[config.mk]
export PLATFORM = asap7
export DESIGN_NAME = freelist_checkpoint_ctrl
export DESIGN_NICKNAME = d
export VERILOG_FILES = /design/src/rtl/freelist_checkpoint_ctrl_pkg.sv /design/src/rtl/freelist_checkpoint_ctrl_retire_mask_gen.sv /design/src/rtl/freelist_checkpoint_ctrl.sv
export SDC_FILE = /design/constraint.sdc
export NUM_CORES = 1
export LEC_CHECK = 0
export BUFFER_PORTS_ARGS = -buffer_cell BUFx2_ASAP7_75t_R
export CAP_MARGIN = 20
export CORE_MARGIN = 2
export CORE_UTILIZATION = 61
export CORNER = TC
export DETAILED_ROUTE_END_ITERATION = 10
export PLACE_DENSITY = 0.86
export SYNTH_ARGS = -nofsm -noshare
export SYNTH_HDL_FRONTEND = slang
export SYNTH_SLANG_ARGS = --single-unit
export TNS_END_PERCENT = 10
[constraint.sdc]
# times in ps, capacitances in fF
create_clock -name clock -period 810 [get_ports clock]
set_clock_uncertainty 20 [all_clocks]
set_input_delay 162 -clock clock [delete_from_list [all_inputs] [get_ports clock]]
set_output_delay 162 -clock clock [all_outputs]
set_load 2 [all_outputs]
[src/rtl/freelist_checkpoint_ctrl_pkg.sv]
// Shared sizing constants and types for the branch checkpoint controller.
package freelist_checkpoint_ctrl_pkg;
  localparam int BRANCH_STACK_DEPTH = 4;
  localparam int PHYS_REG_SZ_R10K   = 64;
  localparam int SUPERSCALAR_N      = 3;
  localparam int NUM_SCALAR_BITS    = $clog2(SUPERSCALAR_N + 1);
  localparam int PHYS_REG_IDX_W     = $clog2(PHYS_REG_SZ_R10K);

  typedef logic [PHYS_REG_IDX_W-1:0]              PHYS_REG_IDX;
  typedef logic [$clog2(BRANCH_STACK_DEPTH)-1:0] BRANCH_TAG;

  // Distance from a to b around a ring of 2**w slots.
  function automatic logic [7:0] ring_dist(input logic [7:0] a, input logic [7:0] b, input int w);
    logic [7:0] d;
    d = b - a;
    return d & 8'((1 << w) - 1);
  endfunction
endpackage

[src/rtl/freelist_checkpoint_ctrl_retire_mask_gen.sv]
// Turns the lowest cnt retiring register indices into a one-hot-OR free mask.
module retire_mask_gen
  import freelist_checkpoint_ctrl_pkg::*;
#(
  parameter int N     = SUPERSCALAR_N,
  parameter int PREGS = PHYS_REG_SZ_R10K,
  parameter int IW    = $clog2(PREGS),
  parameter int CW    = $clog2(N + 1)
) (
  input  logic [N-1:0][IW-1:0] idx,
  input  logic [CW-1:0]        cnt,
  output logic [PREGS-1:0]     mask
);
  // OR in one bit per valid retiring slot; only the lowest cnt slots count.
  always_comb begin
    mask = '0;
    for (int i = 0; i < N; i++)
      if (CW'(i) < cnt) mask[idx[i]] = 1'b1;
  end
endmodule

[src/rtl/freelist_checkpoint_ctrl.sv]
// Branch checkpoint stack for the physical-register free list: snapshot on
// dispatch, keep snapshots current with retire frees, restore on mispredict.
module freelist_checkpoint_ctrl
  import freelist_checkpoint_ctrl_pkg::*;
#(
  parameter int DEPTH = BRANCH_STACK_DEPTH,
  parameter int PREGS = PHYS_REG_SZ_R10K,
  parameter int N     = SUPERSCALAR_N,
  parameter int IW    = $clog2(PREGS),
  parameter int CW    = $clog2(N + 1),
  parameter int TW    = $clog2(DEPTH)
) (
  input  logic                 clock,
  input  logic                 reset,
  input  logic                 ckpt_req,
  input  logic [PREGS-1:0]     ckpt_free_list,
  output logic                 ckpt_gnt,
  output logic [TW-1:0]        ckpt_tag,
  input  logic                 resolve_valid,
  input  logic [TW-1:0]        resolve_tag,
  input  logic                 resolve_mispredict,
  input  logic [N-1:0][IW-1:0] phys_reg_retiring,
  input  logic [CW-1:0]        num_retiring_valid,
  output logic [PREGS-1:0]     free_list_restore,
  output logic                 restore_flag,
  output logic                 stack_full,
  output logic                 stack_empty,
  output logic [TW:0]          num_live
);
  logic [TW:0]                  head, tail;
  logic [DEPTH-1:0]             valid;
  logic [DEPTH-1:0][PREGS-1:0]  snap;
  logic [PREGS-1:0]             retire_mask;
  logic [DEPTH-1:0]             kill;
  logic [TW-1:0]                h_idx, t_idx, mis_off;
  logic [TW:0]                  mis_tail;
  logic                         mis_in, mis_ok, cor_ok, head_adv;

  retire_mask_gen #(.N(N), .PREGS(PREGS), .IW(IW), .CW(CW)) u_mask (
    .idx  (phys_reg_retiring),
    .cnt  (num_retiring_valid),
    .mask (retire_mask)
  );

  assign h_idx       = head[TW-1:0];
  assign t_idx       = tail[TW-1:0];
  assign stack_empty = (head == tail);
  assign stack_full  = (h_idx == t_idx) && (head[TW] != tail[TW]);
  assign num_live    = tail - head;

  // A mispredict in the same cycle blocks allocation; the request is retried.
  assign mis_in   = resolve_valid & resolve_mispredict;
  assign mis_ok   = mis_in & valid[resolve_tag];
  assign cor_ok   = resolve_valid & ~resolve_mispredict & valid[resolve_tag];
  assign ckpt_gnt = reset & ckpt_req & ~stack_full & ~mis_in;
  assign ckpt_tag = t_idx;
  assign head_adv = ~stack_empty & ~valid[h_idx];

  // New tail keeps the wrap bit consistent by stepping forward from head.
  assign mis_off  = resolve_tag - h_idx;
  assign mis_tail = head + {1'b0, mis_off};

  // Slots at or beyond the mispredicted one (in age order) are squashed.
  always_comb begin
    kill = '0;
    for (int i = 0; i < DEPTH; i++)
      kill[i] = (TW'(TW'(i) - h_idx) >= mis_off);
  end

  // Head drains one hole per cycle; tail allocates or rewinds on mispredict.
  always_ff @(posedge clock or negedge reset) begin
    if (!reset) begin
      head <= '0;
      tail <= '0;
    end else begin
      head <= head + {{TW{1'b0}}, head_adv};
      if (mis_ok)        tail <= mis_tail;
      else if (ckpt_gnt) tail <= tail + (TW+1)'(1);
    end
  end

  // Per-slot valid bits and snapshots, merged with retire frees every cycle.
  always_ff @(posedge clock or negedge reset) begin
    if (!reset) begin
      valid <= '0;
      snap  <= '0;
    end else begin
      for (int i = 0; i < DEPTH; i++) begin
        if (mis_ok && kill[i])                       valid[i] <= 1'b0;
        else if (cor_ok && resolve_tag == TW'(i))    valid[i] <= 1'b0;
        else if (ckpt_gnt && t_idx == TW'(i))        valid[i] <= 1'b1;

        if (ckpt_gnt && t_idx == TW'(i))             snap[i] <= ckpt_free_list | retire_mask;
        else if (valid[i])                           snap[i] <= snap[i] | retire_mask;
      end
    end
  end

  // One-cycle restore strobe; the restored list holds until the next restore.
  always_ff @(posedge clock or negedge reset) begin
    if (!reset) begin
      restore_flag      <= 1'b0;
      free_list_restore <= '0;
    end else begin
      restore_flag <= mis_ok;
      if (mis_ok) free_list_restore <= snap[resolve_tag] | retire_mask;
    end
  end
endmodule

[asap7_excerpts/config.mk]
# Some lines of asap7/config.mk
# A value set with ?= is a default, which the design's own settings replace.
export DONT_USE_CELLS          = *x1p*_ASAP7* *xp*_ASAP7*
export DONT_USE_CELLS          += SDF* ICG*
export IO_PLACER_H             ?= M4
export IO_PLACER_V             ?= M5
export MIN_ROUTING_LAYER       ?= M2
export MIN_CLK_ROUTING_LAYER   ?= M4
export MAX_ROUTING_LAYER       ?= M7
[asap7_excerpts/tech.lef]
# Some lines of asap7/lef/asap7_tech_1x_201209.lef
LAYER M2
  TYPE ROUTING ;
  DIRECTION HORIZONTAL ;
  WIDTH 0.018 ;
  PITCH 0.045 0.036 ;
END M2
LAYER M3
  TYPE ROUTING ;
  DIRECTION VERTICAL ;
  PITCH 0.036 ;
  WIDTH 0.018 ;
END M3
LAYER M4
  TYPE ROUTING ;
  DIRECTION HORIZONTAL ;
  PITCH 0.048 ;
  WIDTH 0.024 ;
END M4
LAYER M5
  TYPE ROUTING ;
  DIRECTION VERTICAL ;
  PITCH 0.048 ;
  WIDTH 0.024 ;
END M5
LAYER M6
  TYPE ROUTING ;
  DIRECTION HORIZONTAL ;
  PITCH 0.064 ;
  WIDTH 0.032 ;
END M6
LAYER M7
  TYPE ROUTING ;
  DIRECTION VERTICAL ;
  PITCH 0.064 ;
  WIDTH 0.032 ;
  TYPE ROUTING ;
  DIRECTION VERTICAL ;
END M7
# Some lines of asap7/lef/asap7sc7p5t_28_R_1x_220121a.lef
SITE asap7sc7p5t
  CLASS CORE ;
  SIZE 0.054 BY 0.270 ;
END asap7sc7p5t
[asap7_excerpts/setRC.tcl]
# Some lines of asap7/setRC.tcl
# Resistance in kohm and capacitance in fF, per um of wire. Final timing uses extracted values instead.
set_layer_rc -layer M2 -resistance 4.62311E-02 -capacitance 1.84542E-01
set_layer_rc -layer M3 -resistance 3.63251E-02 -capacitance 1.53955E-01
set_layer_rc -layer M4 -resistance 2.03083E-02 -capacitance 1.89434E-01
set_layer_rc -layer M5 -resistance 1.93005E-02 -capacitance 1.71593E-01
set_layer_rc -layer M6 -resistance 1.18619E-02 -capacitance 1.76146E-01
set_layer_rc -layer M7 -resistance 1.25311E-02 -capacitance 1.47030E-01
set_wire_rc -signal -resistance 3.23151E-02 -capacitance 1.73323E-01
set_wire_rc -clock -resistance 5.13971E-02 -capacitance 1.44549E-01
[asap7_excerpts/cells.lib]
/* Parts of the Liberty data used for synthesis and timing (excerpt, values as in the source).
   Cells: for some kinds of gate, the type with the most total area after synthesis (run 1). It also
   covers part of the worst setup path after layout (run 1). Delay tables are given for some arcs of
   that path, cut to the rows and columns near its slews and loads. Of an arc's conditions, only
   those that set its delay on the path are kept. Units and nominal conditions, the same in each
   file, are given once. Other cells, attributes and tables are omitted. */
/* asap7/lib/NLDM/asap7sc7p5t_AO_RVT_TT_nldm_211120.lib.gz */
library (asap7sc7p5t_AO_RVT_TT_nldm_211120) {
  delay_model : table_lookup;
  capacitive_load_unit (1,ff);
  leakage_power_unit : "1pW";
  time_unit : "1ps";
  voltage_unit : "1V";
  nom_temperature : 25;
  nom_voltage : 0.7;
  operating_conditions (PVT_0P7V_25C) {
    process : 1;
    temperature : 25;
    voltage : 0.7;
  }
  cell (AO21x1_ASAP7_75t_R) {
    area : 0.08748;
    leakage_power () {
      value : 121.333;
    }
    pin (Y) {
      direction : output;
      function : "(A1 * A2) + (B)";
    }
    pin (A1) {
      direction : input;
      capacitance : 0.556025;
      rise_capacitance : 0.556025;
      fall_capacitance : 0.547479;
    }
    pin (A2) {
      direction : input;
      capacitance : 0.57002;
      rise_capacitance : 0.57002;
      fall_capacitance : 0.56961;
    }
    pin (B) {
      direction : input;
      capacitance : 0.570737;
      rise_capacitance : 0.56451;
      fall_capacitance : 0.570737;
    }
  }
}
/* asap7/lib/NLDM/asap7sc7p5t_INVBUF_RVT_TT_nldm_220122.lib.gz */
library (asap7sc7p5t_INVBUF_RVT_TT_nldm_211120) {
  lu_table_template (delay_template_7x7_x1) {
    variable_1 : input_net_transition;
    variable_2 : total_output_net_capacitance;
  }
  cell (BUFx2_ASAP7_75t_R) {
    area : 0.0729;
    leakage_power () {
      value : 136.426;
    }
    pin (Y) {
      direction : output;
      function : "A";
      timing () {
        related_pin : "A";
        timing_sense : positive_unate;
        timing_type : combinational;
        cell_rise (delay_template_7x7_x1) {
          index_1 ("10, 20, 40, 80");
          index_2 ("1.44, 2.88, 5.76");
          values ( \
            "18.9382, 22.2233, 28.3809", \
            "22.2077, 25.515, 31.5351", \
            "27.6291, 31.04, 37.1229", \
            "34.9755, 38.488, 44.615" \
          );
        }
      }
    }
    pin (A) {
      direction : input;
      capacitance : 0.534279;
      rise_capacitance : 0.534279;
      fall_capacitance : 0.53423;
    }
  }
}
/* asap7/lib/NLDM/asap7sc7p5t_OA_RVT_TT_nldm_211120.lib.gz */
library (asap7sc7p5t_OA_RVT_TT_nldm_211120) {
  cell (OA211x2_ASAP7_75t_R) {
    area : 0.11664;
    leakage_power () {
      value : 158.446;
    }
    pin (Y) {
      direction : output;
      function : "(A1 * B * C) + (A2 * B * C)";
    }
    pin (A1) {
      direction : input;
      capacitance : 0.488092;
      rise_capacitance : 0.483123;
      fall_capacitance : 0.488092;
    }
    pin (A2) {
      direction : input;
      capacitance : 0.516908;
      rise_capacitance : 0.516651;
      fall_capacitance : 0.516908;
    }
    pin (B) {
      direction : input;
      capacitance : 0.393812;
      rise_capacitance : 0.393812;
      fall_capacitance : 0.387549;
    }
    pin (C) {
      direction : input;
      capacitance : 0.404454;
      rise_capacitance : 0.404454;
      fall_capacitance : 0.395856;
    }
  }
}
/* asap7/lib/NLDM/asap7sc7p5t_SEQ_RVT_TT_nldm_220123.lib */
library (asap7sc7p5t_SEQ_RVT_TT_nldm_220123) {
  lu_table_template (delay_template_7x7) {
    variable_1 : input_net_transition;
    variable_2 : total_output_net_capacitance;
  }
  cell (DFFASRHQNx1_ASAP7_75t_R) {
    area : 0.37908;
    leakage_power () {
      value : 288.555;
    }
    pin (QN) {
      direction : output;
      function : "IQN";
      timing () {
        related_pin : "CLK";
        timing_sense : non_unate;
        timing_type : rising_edge;
        cell_fall (delay_template_7x7) {
          index_1 ("10, 20, 40");
          index_2 ("5.76, 11.52");
          values ( \
            "82.3745, 103.994", \
            "85.7377, 107.359", \
            "91.4094, 113.046" \
          );
        }
      }
    }
    pin (CLK) {
      direction : input;
      capacitance : 0.462899;
      rise_capacitance : 0.462899;
      fall_capacitance : 0.461096;
    }
    pin (D) {
      direction : input;
      capacitance : 0.561679;
      rise_capacitance : 0.561679;
      fall_capacitance : 0.558755;
    }
    pin (RESETN) {
      direction : input;
      capacitance : 0.73979;
      rise_capacitance : 0.73979;
      fall_capacitance : 0.737324;
    }
    pin (SETN) {
      direction : input;
      capacitance : 1.07945;
      rise_capacitance : 1.07724;
      fall_capacitance : 1.07945;
    }
    ff (IQN,IQNN) {
      clear : "!SETN";
      clocked_on : "CLK";
      next_state : "!D";
      preset : "!RESETN";
    }
  }
}
/* asap7/lib/NLDM/asap7sc7p5t_SIMPLE_RVT_TT_nldm_211120.lib.gz */
library (asap7sc7p5t_SIMPLE_RVT_TT_nldm_211120) {
  lu_table_template (delay_template_7x7_x1) {
    variable_1 : input_net_transition;
    variable_2 : total_output_net_capacitance;
  }
  cell (AND4x2_ASAP7_75t_R) {
    area : 0.11664;
    pin (Y) {
      direction : output;
      function : "(A * B * C * D)";
      timing () {
        related_pin : "C";
        timing_sense : positive_unate;
        timing_type : combinational;
        cell_rise (delay_template_7x7_x1) {
          index_1 ("80, 160, 320");
          index_2 ("1.44, 2.88");
          values ( \
            "47.6268, 52.4955", \
            "56.9291, 62.0109", \
            "70.0443, 75.5164" \
          );
        }
      }
    }
    pin (A) {
      direction : input;
      capacitance : 0.594102;
      rise_capacitance : 0.593134;
      fall_capacitance : 0.594102;
    }
    pin (B) {
      direction : input;
      capacitance : 0.551155;
      rise_capacitance : 0.551155;
      fall_capacitance : 0.540222;
    }
    pin (C) {
      direction : input;
      capacitance : 0.548683;
      rise_capacitance : 0.548683;
      fall_capacitance : 0.536434;
    }
    pin (D) {
      direction : input;
      capacitance : 0.565816;
      rise_capacitance : 0.565816;
      fall_capacitance : 0.553128;
    }
  }
  cell (OR3x1_ASAP7_75t_R) {
    area : 0.08748;
    pin (Y) {
      direction : output;
      function : "(A) + (B) + (C)";
      timing () {
        related_pin : "C";
        timing_sense : positive_unate;
        timing_type : combinational;
        cell_rise (delay_template_7x7_x1) {
          index_1 ("10, 20");
          index_2 ("5.76, 11.52, 23.04");
          values ( \
            "36.5235, 59.279, 104.677", \
            "39.6234, 62.4006, 107.812" \
          );
        }
      }
    }
    pin (A) {
      direction : input;
      capacitance : 0.591509;
      rise_capacitance : 0.591509;
      fall_capacitance : 0.589412;
    }
    pin (B) {
      direction : input;
      capacitance : 0.553062;
      rise_capacitance : 0.541743;
      fall_capacitance : 0.553062;
    }
    pin (C) {
      direction : input;
      capacitance : 0.553348;
      rise_capacitance : 0.540973;
      fall_capacitance : 0.553348;
    }
  }
  cell (XOR2x2_ASAP7_75t_R) {
    area : 0.16038;
    pin (Y) {
      direction : output;
      function : "(A * !B) + (!A * B)";
      timing () {
        related_pin : "B";
        timing_sense : negative_unate;
        timing_type : combinational;
        when : "A";
        cell_rise (delay_template_7x7_x1) {
          index_1 ("80, 160");
          index_2 ("1.44, 2.88, 5.76");
          values ( \
            "52.0016, 55.7896, 62.2897", \
            "63.9462, 67.7605, 74.2719" \
          );
        }
      }
    }
    pin (A) {
      direction : input;
      capacitance : 0.920837;
      rise_capacitance : 0.839147;
      fall_capacitance : 0.920837;
    }
    pin (B) {
      direction : input;
      capacitance : 0.972031;
      rise_capacitance : 0.972031;
      fall_capacitance : 0.964337;
    }
  }
}
## Cells and area after synthesis (run 1), for the excerpt's cell types

Cells by type:

| library cell | number | total area (um^2) |
|---|---|---|
| DFFASRHQNx1 | 331 | 125.475 |
| OA211x2 | 222 | 25.894 |
| BUFx2 | 183 | 13.341 |
| AO21x1 | 145 | 12.685 |
| OR3x1 | 63 | 5.511 |
| XOR2x2 | 5 | 0.802 |
| AND4x2 | 1 | 0.117 |
| types not in the excerpt (35) | 1229 | 117.850 |
| total | 2179 | 301.675 |

## Worst setup path after layout (run 1), arc by arc

Extracted parasitics: loads include the wires, and delays are computed at the effective capacitance, not at the whole load.

- Path kind: reg-to-output
- Launch clock arrival: 92.8 ps

Arc by arc:

| library cell | arc | edges | wire delay to the input (ps) | slew at the input (ps) | fanout | output load (fF) | cell delay (ps) |
|---|---|---|---|---|---|---|---|
| DFFASRHQNx1 | CLK -> QN | rise -> fall | 0.0 | 16.6 | 10 | 10.29 | 101.2 |
| XOR2x2 | B -> Y | fall -> rise | 0.4 | 90.3 | 2 | 1.91 | 54.7 |
| OR3x1 | C -> Y | rise -> rise | 0.2 | 16.4 | 22 | 20.19 | 91.8 |
| AND4x2 | C -> Y | rise -> rise | 2.5 | 192.2 | 2 | 2.04 | 61.6 |
| BUFx2 | A -> Y | rise -> rise | 0.3 | 22.5 | 1 | 2.47 | 25.0 |

- Arrival time: 431.1 ps
- Required time: 628.0 ps
- Path slack: 196.9 ps

==> impl_metrics.json, run 1 <==
{
  "drc": 0,
  "critPathTopFamily": "simple AND/OR/NAND/NOR gates",
  "worst_pin_slew_ps": 303,
  "ioPinCount": 164,
  "numCtsBuffers": 19,
  "hp-class": "flop to flop",
  "syn-cell-area_um2": 302,
  "hold_path_end": "free_list_restore[50]",
  "setup_viol": 0,
  "ctsHoldBuffers": 0,
  "yosysSeqAreaShare_pct": 41.6,
  "crit_path_end_kind": "output port",
  "netlist_instances": 2179,
  "fp.dieW_um": 26.2,
  "start_util_pct": 62.3,
  "outcome": "finished, final reports clean",
  "dp_cells": 2664,
  "fin_crit_sh_pct": 75.7,
  "core_area_um2": 484,
  "slew_viol_final": 0,
  "start_kind": "flop",
  "via_per_inst": 9.16,
  "powerDensity_nw_per_um2": 7540,
  "rows": 81,
  "crit_required_ps": 628,
  "via_count": 24700,
  "dr.max_layer_used": "M6",
  "route.m4.wl_um": 1620,
  "seq_area_um2": 125,
  "final_cells": 2698,
  "synth_cell_types": 42,
  "wl_m2_um": 2210,
  "setup_slack_ps": 197,
  "dpl.hpwl_um": 5320,
  "drive_gt1_share_pct": 33.1,
  "routed_wl_um": 8280,
  "wl_m3_um": 4100,
  "fmax_ghz": 1.63,
  "cts_resized": 0,
  "area_delta_synth_final_pct": 8.81,
  "cts-htree-levels": 1,
  "synth_seq_cells": 331,
  "slew-limit-headroom_pct": 5.32,
  "r2r_start": "head[1]",
  "gr-total-overflow": 0,
  "ir_worst_vdd_uv": 3060,
  "grt_pass1_wl_um": 12300,
  "place_ws_ps": 222,
  "die_area_um2": 688,
  "diodes": 0,
  "cts_num_sinks": 331,
  "critPathMaxFanout": 22,
  "final_nets": 2615,
  "synthArstFlopShare_pct": 100,
  "clock_path_buffers": 3,
  "hold_start": "free_list_restore[50]",
  "avgSynthCellArea_um2": 0.138,
  "finalPower_mw": 2.47,
  "grt_pass1_vias": 21600,
  "dr.pass1.iters": 5,
  "reg2reg_depth": 6,
  "crit_slowest_cell": "DFFASRHQNx1",
  "fillers": 2447,
  "tritoncts": "done",
  "crit_type": "flop to output port",
  "leakagePower_nw": 220,
  "finish.utilization_pct": 67.8,
  "path_buf_inv": 1,
  "finalCriticalPeriod_ps": 613,
  "cp.arrival_ps": 431,
  "grt_use_total_pct": 13.7,
  "multi_input_area_um2": 148,
  "critical_path.max_stage_delay_ps": 101,
  "cp_cell_sequence": "XOR2x2 > OR3x1 > AND4x2 > BUFx2",
  "portBuffers": 163,
  "clock_latency_ps": 94,
  "wire_per_inst_um": 3.07,
  "grt_max_degree": 112,
  "setup_tns_ps": 0,
  "yosys_warnings": 1,
  "hold_viol": 0,
  "cts-root-buf": "BUFx8",
  "reg2reg_to": "snap[209]",
  "drtAntennaViolNets": 0,
  "hold_depth": 1,
  "synth_top_flop_cell": "DFFASRHQNx1",
  "rsz0062_at_grt": "no",
  "cts_setup_buffers": 0,
  "drv_cap": 0,
  "r2r_slack_ps": 269,
  "drtIter0Drc": 976,
  "clkTransAtPathRegs_ps": 17,
  "die_h_um": 26.2,
  "gp_congestion": 0.614
}
## flip-flops by register name (all words and copies together) (netlist names)
register           flops
snap                 256
free_list_restore     64
valid                  4
head                   3
tail                   3
restore_flag           1
## cell usage in the layout (no fill, tap or decap), types with 38 or more instances in the layout
cell type / instances
AND2x2: 75
AND3x1: 57
AO21x1: 145
AO221x1: 85
AOI21x1: 89
BUFx2: 162
DFFASRHQNx1: 331
INVx1: 273
NAND2x1: 124
NOR2x1: 38
OA211x2: 222
OA21x2: 200
OR2x2: 48
OR3x1: 63
OR4x1: 59
TIEHIx1: 331
## report_power, final
| part | internal (mW) | switching, mW | total [mW] |
|---|---|---|---|
| logic | 0.568 | 0.551 | 1.12 |
| clock network | 0.194 | 0.177 | 0.371 |
| registers | 0.855 | 0.129 | 0.984 |
| total | 1.62 | 0.857 | 2.47 |
## worst register-to-register path: stages, from the launching register on
cell,delay (ps)
DFFASRHQNx1,101
XOR2x2,55
OR3x1,92
AND4x2,64
BUFx3,77
AO221x1,84
OA21x2,24
## cell type report
type | count | area share [%]
Tie cell | 331 | 4.41
Sequential cell | 331 | 38.2
Timing Repair Buffer | 193 | 4.62
Multi-Input combinational cell | 1370 | 45.2
Clock buffer | 29 | 2.26
Inverter | 277 | 3.71
Clock inverter | 5 | 0.155
Tap cell | 162 | 1.44
## synthesized netlist by cell type (27+ instances only)
cell type | instances | share of area [%]
INVx1 | 276 | 4.0
OR3x1 | 63 | 1.8
NOR2x1 | 38 | 1.1
AOI21x1 | 89 | 3.4
AND3x1 | 57 | 1.7
AND2x2 | 75 | 2.2
OA21x2 | 200 | 6.8
OA211x2 | 222 | 8.6
OR4x1 | 59 | 2.0
BUFx2 | 183 | 4.4
NAND2x1 | 124 | 3.6
DFFASRHQNx1 | 331 | 42
OR2x2 | 48 | 1.4
AO21x1 | 145 | 4.2
AO222x2 | 27 | 1.6
AO221x1 | 85 | 4.1
## routing by layer
layer	up-vias	track usage (%)
M7	-	0
M6	0	0
M5	6	3.15
M4	296	3.97
M3	3011	29.0
M2	13200	31.0
M1	8212	-
## metrics by stage
stage | cell area [um^2] | hold WS [ps]
final | 328 | 36.8
after global routing | 328 | 38.6
after CTS | 328 | 37.2
after detailed placement | 320 | 37.6
after global placement | 320 | 37.6
after floorplan | 316 | 35.2
## cells by family after synthesis
| group | count (synthesis) | share of synthesized area [%] |
|---|---|---|
| adders and majority gates | 3 | 0.155 |
| xor gates and xnor gates | 9 | 0.478 |
| buffers and inverters | 477 | 9.24 |
| AOI/OAI and AO/OA | 850 | 33.0 |
| and+or+nand+nor | 508 | 15.5 |
| other | 1 | 0.0145 |
| DFF | 331 | 41.6 |
## how the worst max path moves through the flow
| stage | startpoint | endpoint | depth (start not counted) |
|---|---|---|---|
| finish | head[1] | ckpt_gnt | 4 |
| global route | head[1] | ckpt_gnt | 4 |
| CTS | head[1] | ckpt_gnt | 4 |
| detailed placement | resolve_tag[0] | free_list_restore[23] | 7 |
| global placement | resolve_tag[0] | free_list_restore[22] | 7 |
| floorplan | resolve_mispredict | ckpt_gnt | 5 |
No activity file was read; power rests on OpenSTA's default activity.
==> run 2, diff against run 1 <==
- CORE_UTILIZATION: 61 -> 56
- PLACE_DENSITY: 0.86 -> 0.84
- clock period: 810 -> 550 ps (I/O delays scaled with it)
==> run 2 against run 1 <==
  * Combinational power rose by 46%
  * Utilization is 5.7 points lower
  * Sequential power is 48% higher
  * Die area increased by 7.5%
  * Design area is 0.31% higher
  * Worst setup slack got worse by 170 ps
  * Global-route usage fell by 0.64 points
  * Final cell count up 0.63%
  * Largest power group unchanged
==> impl_metrics.json, run 2 (synthesis results as in run 1) <==
{
  "grt_max_degree": 128,
  "crit_type": "flop to output port",
  "final_cell_mix": "DFFASRHQNx1, TIEHIx1, INVx1",
  "hp-class": "input pin to async pin",
  "ir_worst_vdd_uv": 5160,
  "seq_area_um2": 125,
  "leakagePower_nw": 222,
  "critPathMaxFanout": 24,
  "fmax_ghz": 1.93,
  "drc": 0,
  "fp.dieW_um": 27.2,
  "swShare_pct": 34.8,
  "grt_use_total_pct": 13.1,
  "routed_wl_um": 8340,
  "top_regs": "snap: 256 flops, free_list_restore: 64 flops, valid: 4 flops",
  "cts_setup_buffers": 0,
  "powerDensity_nw_per_um2": 11000,
  "largest_reg_flops": 256,
  "slew-limit-headroom_pct": 2.44,
  "crit_path_end_kind": "output port",
  "grt_pass1_vias": 21600,
  "wire_per_inst_um": 3.07,
  "diodes": 0,
  "combinationalPowerShare_pct": 45.5,
  "rows": 85,
  "via_count": 24600,
  "via_per_inst": 9.06,
  "gr-total-overflow": 0,
  "numCtsBuffers": 19,
  "start_util_pct": 56.9,
  "reg2reg_depth": 7,
  "clock_latency_ps": 94,
  "cts_resized": 0,
  "fillers": 2679,
  "r2r_slack_ps": 107,
  "core_area_um2": 530,
  "holdWs_ps": 4.76,
  "die_area_um2": 740,
  "dr.pass1.iters": 5,
  "dpl.hpwl_um": 5550,
  "dp_cells": 2683,
  "fin_crit_sh_pct": 94.4,
  "clkTransAtPathRegs_ps": 19,
  "cp.arrival_ps": 389,
  "ioPinCount": 164,
  "drv_cap": 0,
  "finish.utilization_pct": 62.1,
  "seqPwrFrac_pct": 40.4,
  "multi_input_area_um2": 148,
  "cts-htree-levels": 1,
  "clkPwrFrac_pct": 14.1,
  "final_nets": 2627,
  "drtAntennaViolNets": 0,
  "drtIter0Drc": 1054,
  "r2r_start": "head[1]",
  "placement.cell_area_um2": 322,
  "gp_congestion": 0.609,
  "ctsHoldBuffers": 0,
  "p_sw_mw": 1.26,
  "fin_area_um2": 329,
  "rsz0062_at_grt": "no",
  "finalCriticalPeriod_ps": 519,
  "tritoncts": "done",
  "portBuffers": 163,
  "crit_required_ps": 420,
  "cts-root-buf": "BUFx8",
  "reg2reg_to": "snap[98]",
  "regMostFlops": "snap",
  "outcome": "finished, final reports clean",
  "area_delta_synth_final_pct": 9.14,
  "start_kind": "flop",
  "setup_tns_ps": 0,
  "slew_viol_final": 0,
  "hold_viol": 0,
  "die_h_um": 27.2,
  "worst_pin_slew_ps": 312,
  "grt_pass1_wl_um": 12400,
  "cts_num_sinks": 331,
  "drive_gt1_share_pct": 33.4,
  "clock_path_buffers": 3,
  "final_cells": 2715,
  "p_int_mw": 2.35,
  "setup_viol": 0
}
[run 2: worst max-delay path by stage]
stage                           end           start
2_1_floorplan              ckpt_gnt         head[1]
3_3_place_gp   free_list_restore[2]  resolve_tag[1]
3_5_place_dp                tail[2]  resolve_tag[0]
4_1_cts                    ckpt_gnt         head[1]
5_1_grt                    ckpt_gnt         head[1]
6_report                   ckpt_gnt         head[1]
[run 2: stage by stage]
| step | worst slack [ps] | total power [mW] |
|---|---|---|
| after floorplan | 156 | 2.84 |
| after global placement | 117 | 3.07 |
| after detailed placement | 117 | 3.10 |
| after CTS | 29.8 | 3.60 |
| after global routing | 16.2 | 3.71 |
| final | 30.7 | 3.61 |
[run 2: layout make-up]
| cell class | count | area share [%] |
|---|---|---|
| Sequential cell | 331 | 38.1 |
| Inverter | 277 | 3.70 |
| Tap cell | 170 | 1.51 |
| Clock buffer | 25 | 1.97 |
| Multi-Input combinational cell | 1370 | 45.0 |
| Timing Repair Buffer | 205 | 5.11 |
| Tie cell | 331 | 4.40 |
| Clock inverter | 6 | 0.177 |
[run 2: routing by layer]
layer	global-route usage, %	part of all wire [%]	wire (um)	vias to the layer above
M1	-	-	-	8233
M2	29.6	28	2300	13000
M3	26.9	48	4050	3051
M4	4.37	20	1640	315
M5	3.09	4.3	358	0
M6	0	0	0	0
M7	0	0	0	-
[run 2: worst max-delay path, stage by stage (launching register included)]
cell and delay (ps):
DFFASRHQNx1 100, XOR2x2 55, OR3x1 24, AND4x2 73, BUFx2 39
[run 2: power groups by stage]
stage / combinational [mW] / sequential [mW] / clock, mW
5_1_grt: 1.71 / 1.48 / 0.527
6_report: 1.64 / 1.46 / 0.508
3_3_place_gp: 1.60 / 1.47 / 0
3_5_place_dp: 1.62 / 1.48 / 0
4_1_cts: 1.63 / 1.46 / 0.506
2_1_floorplan: 1.41 / 1.43 / 0
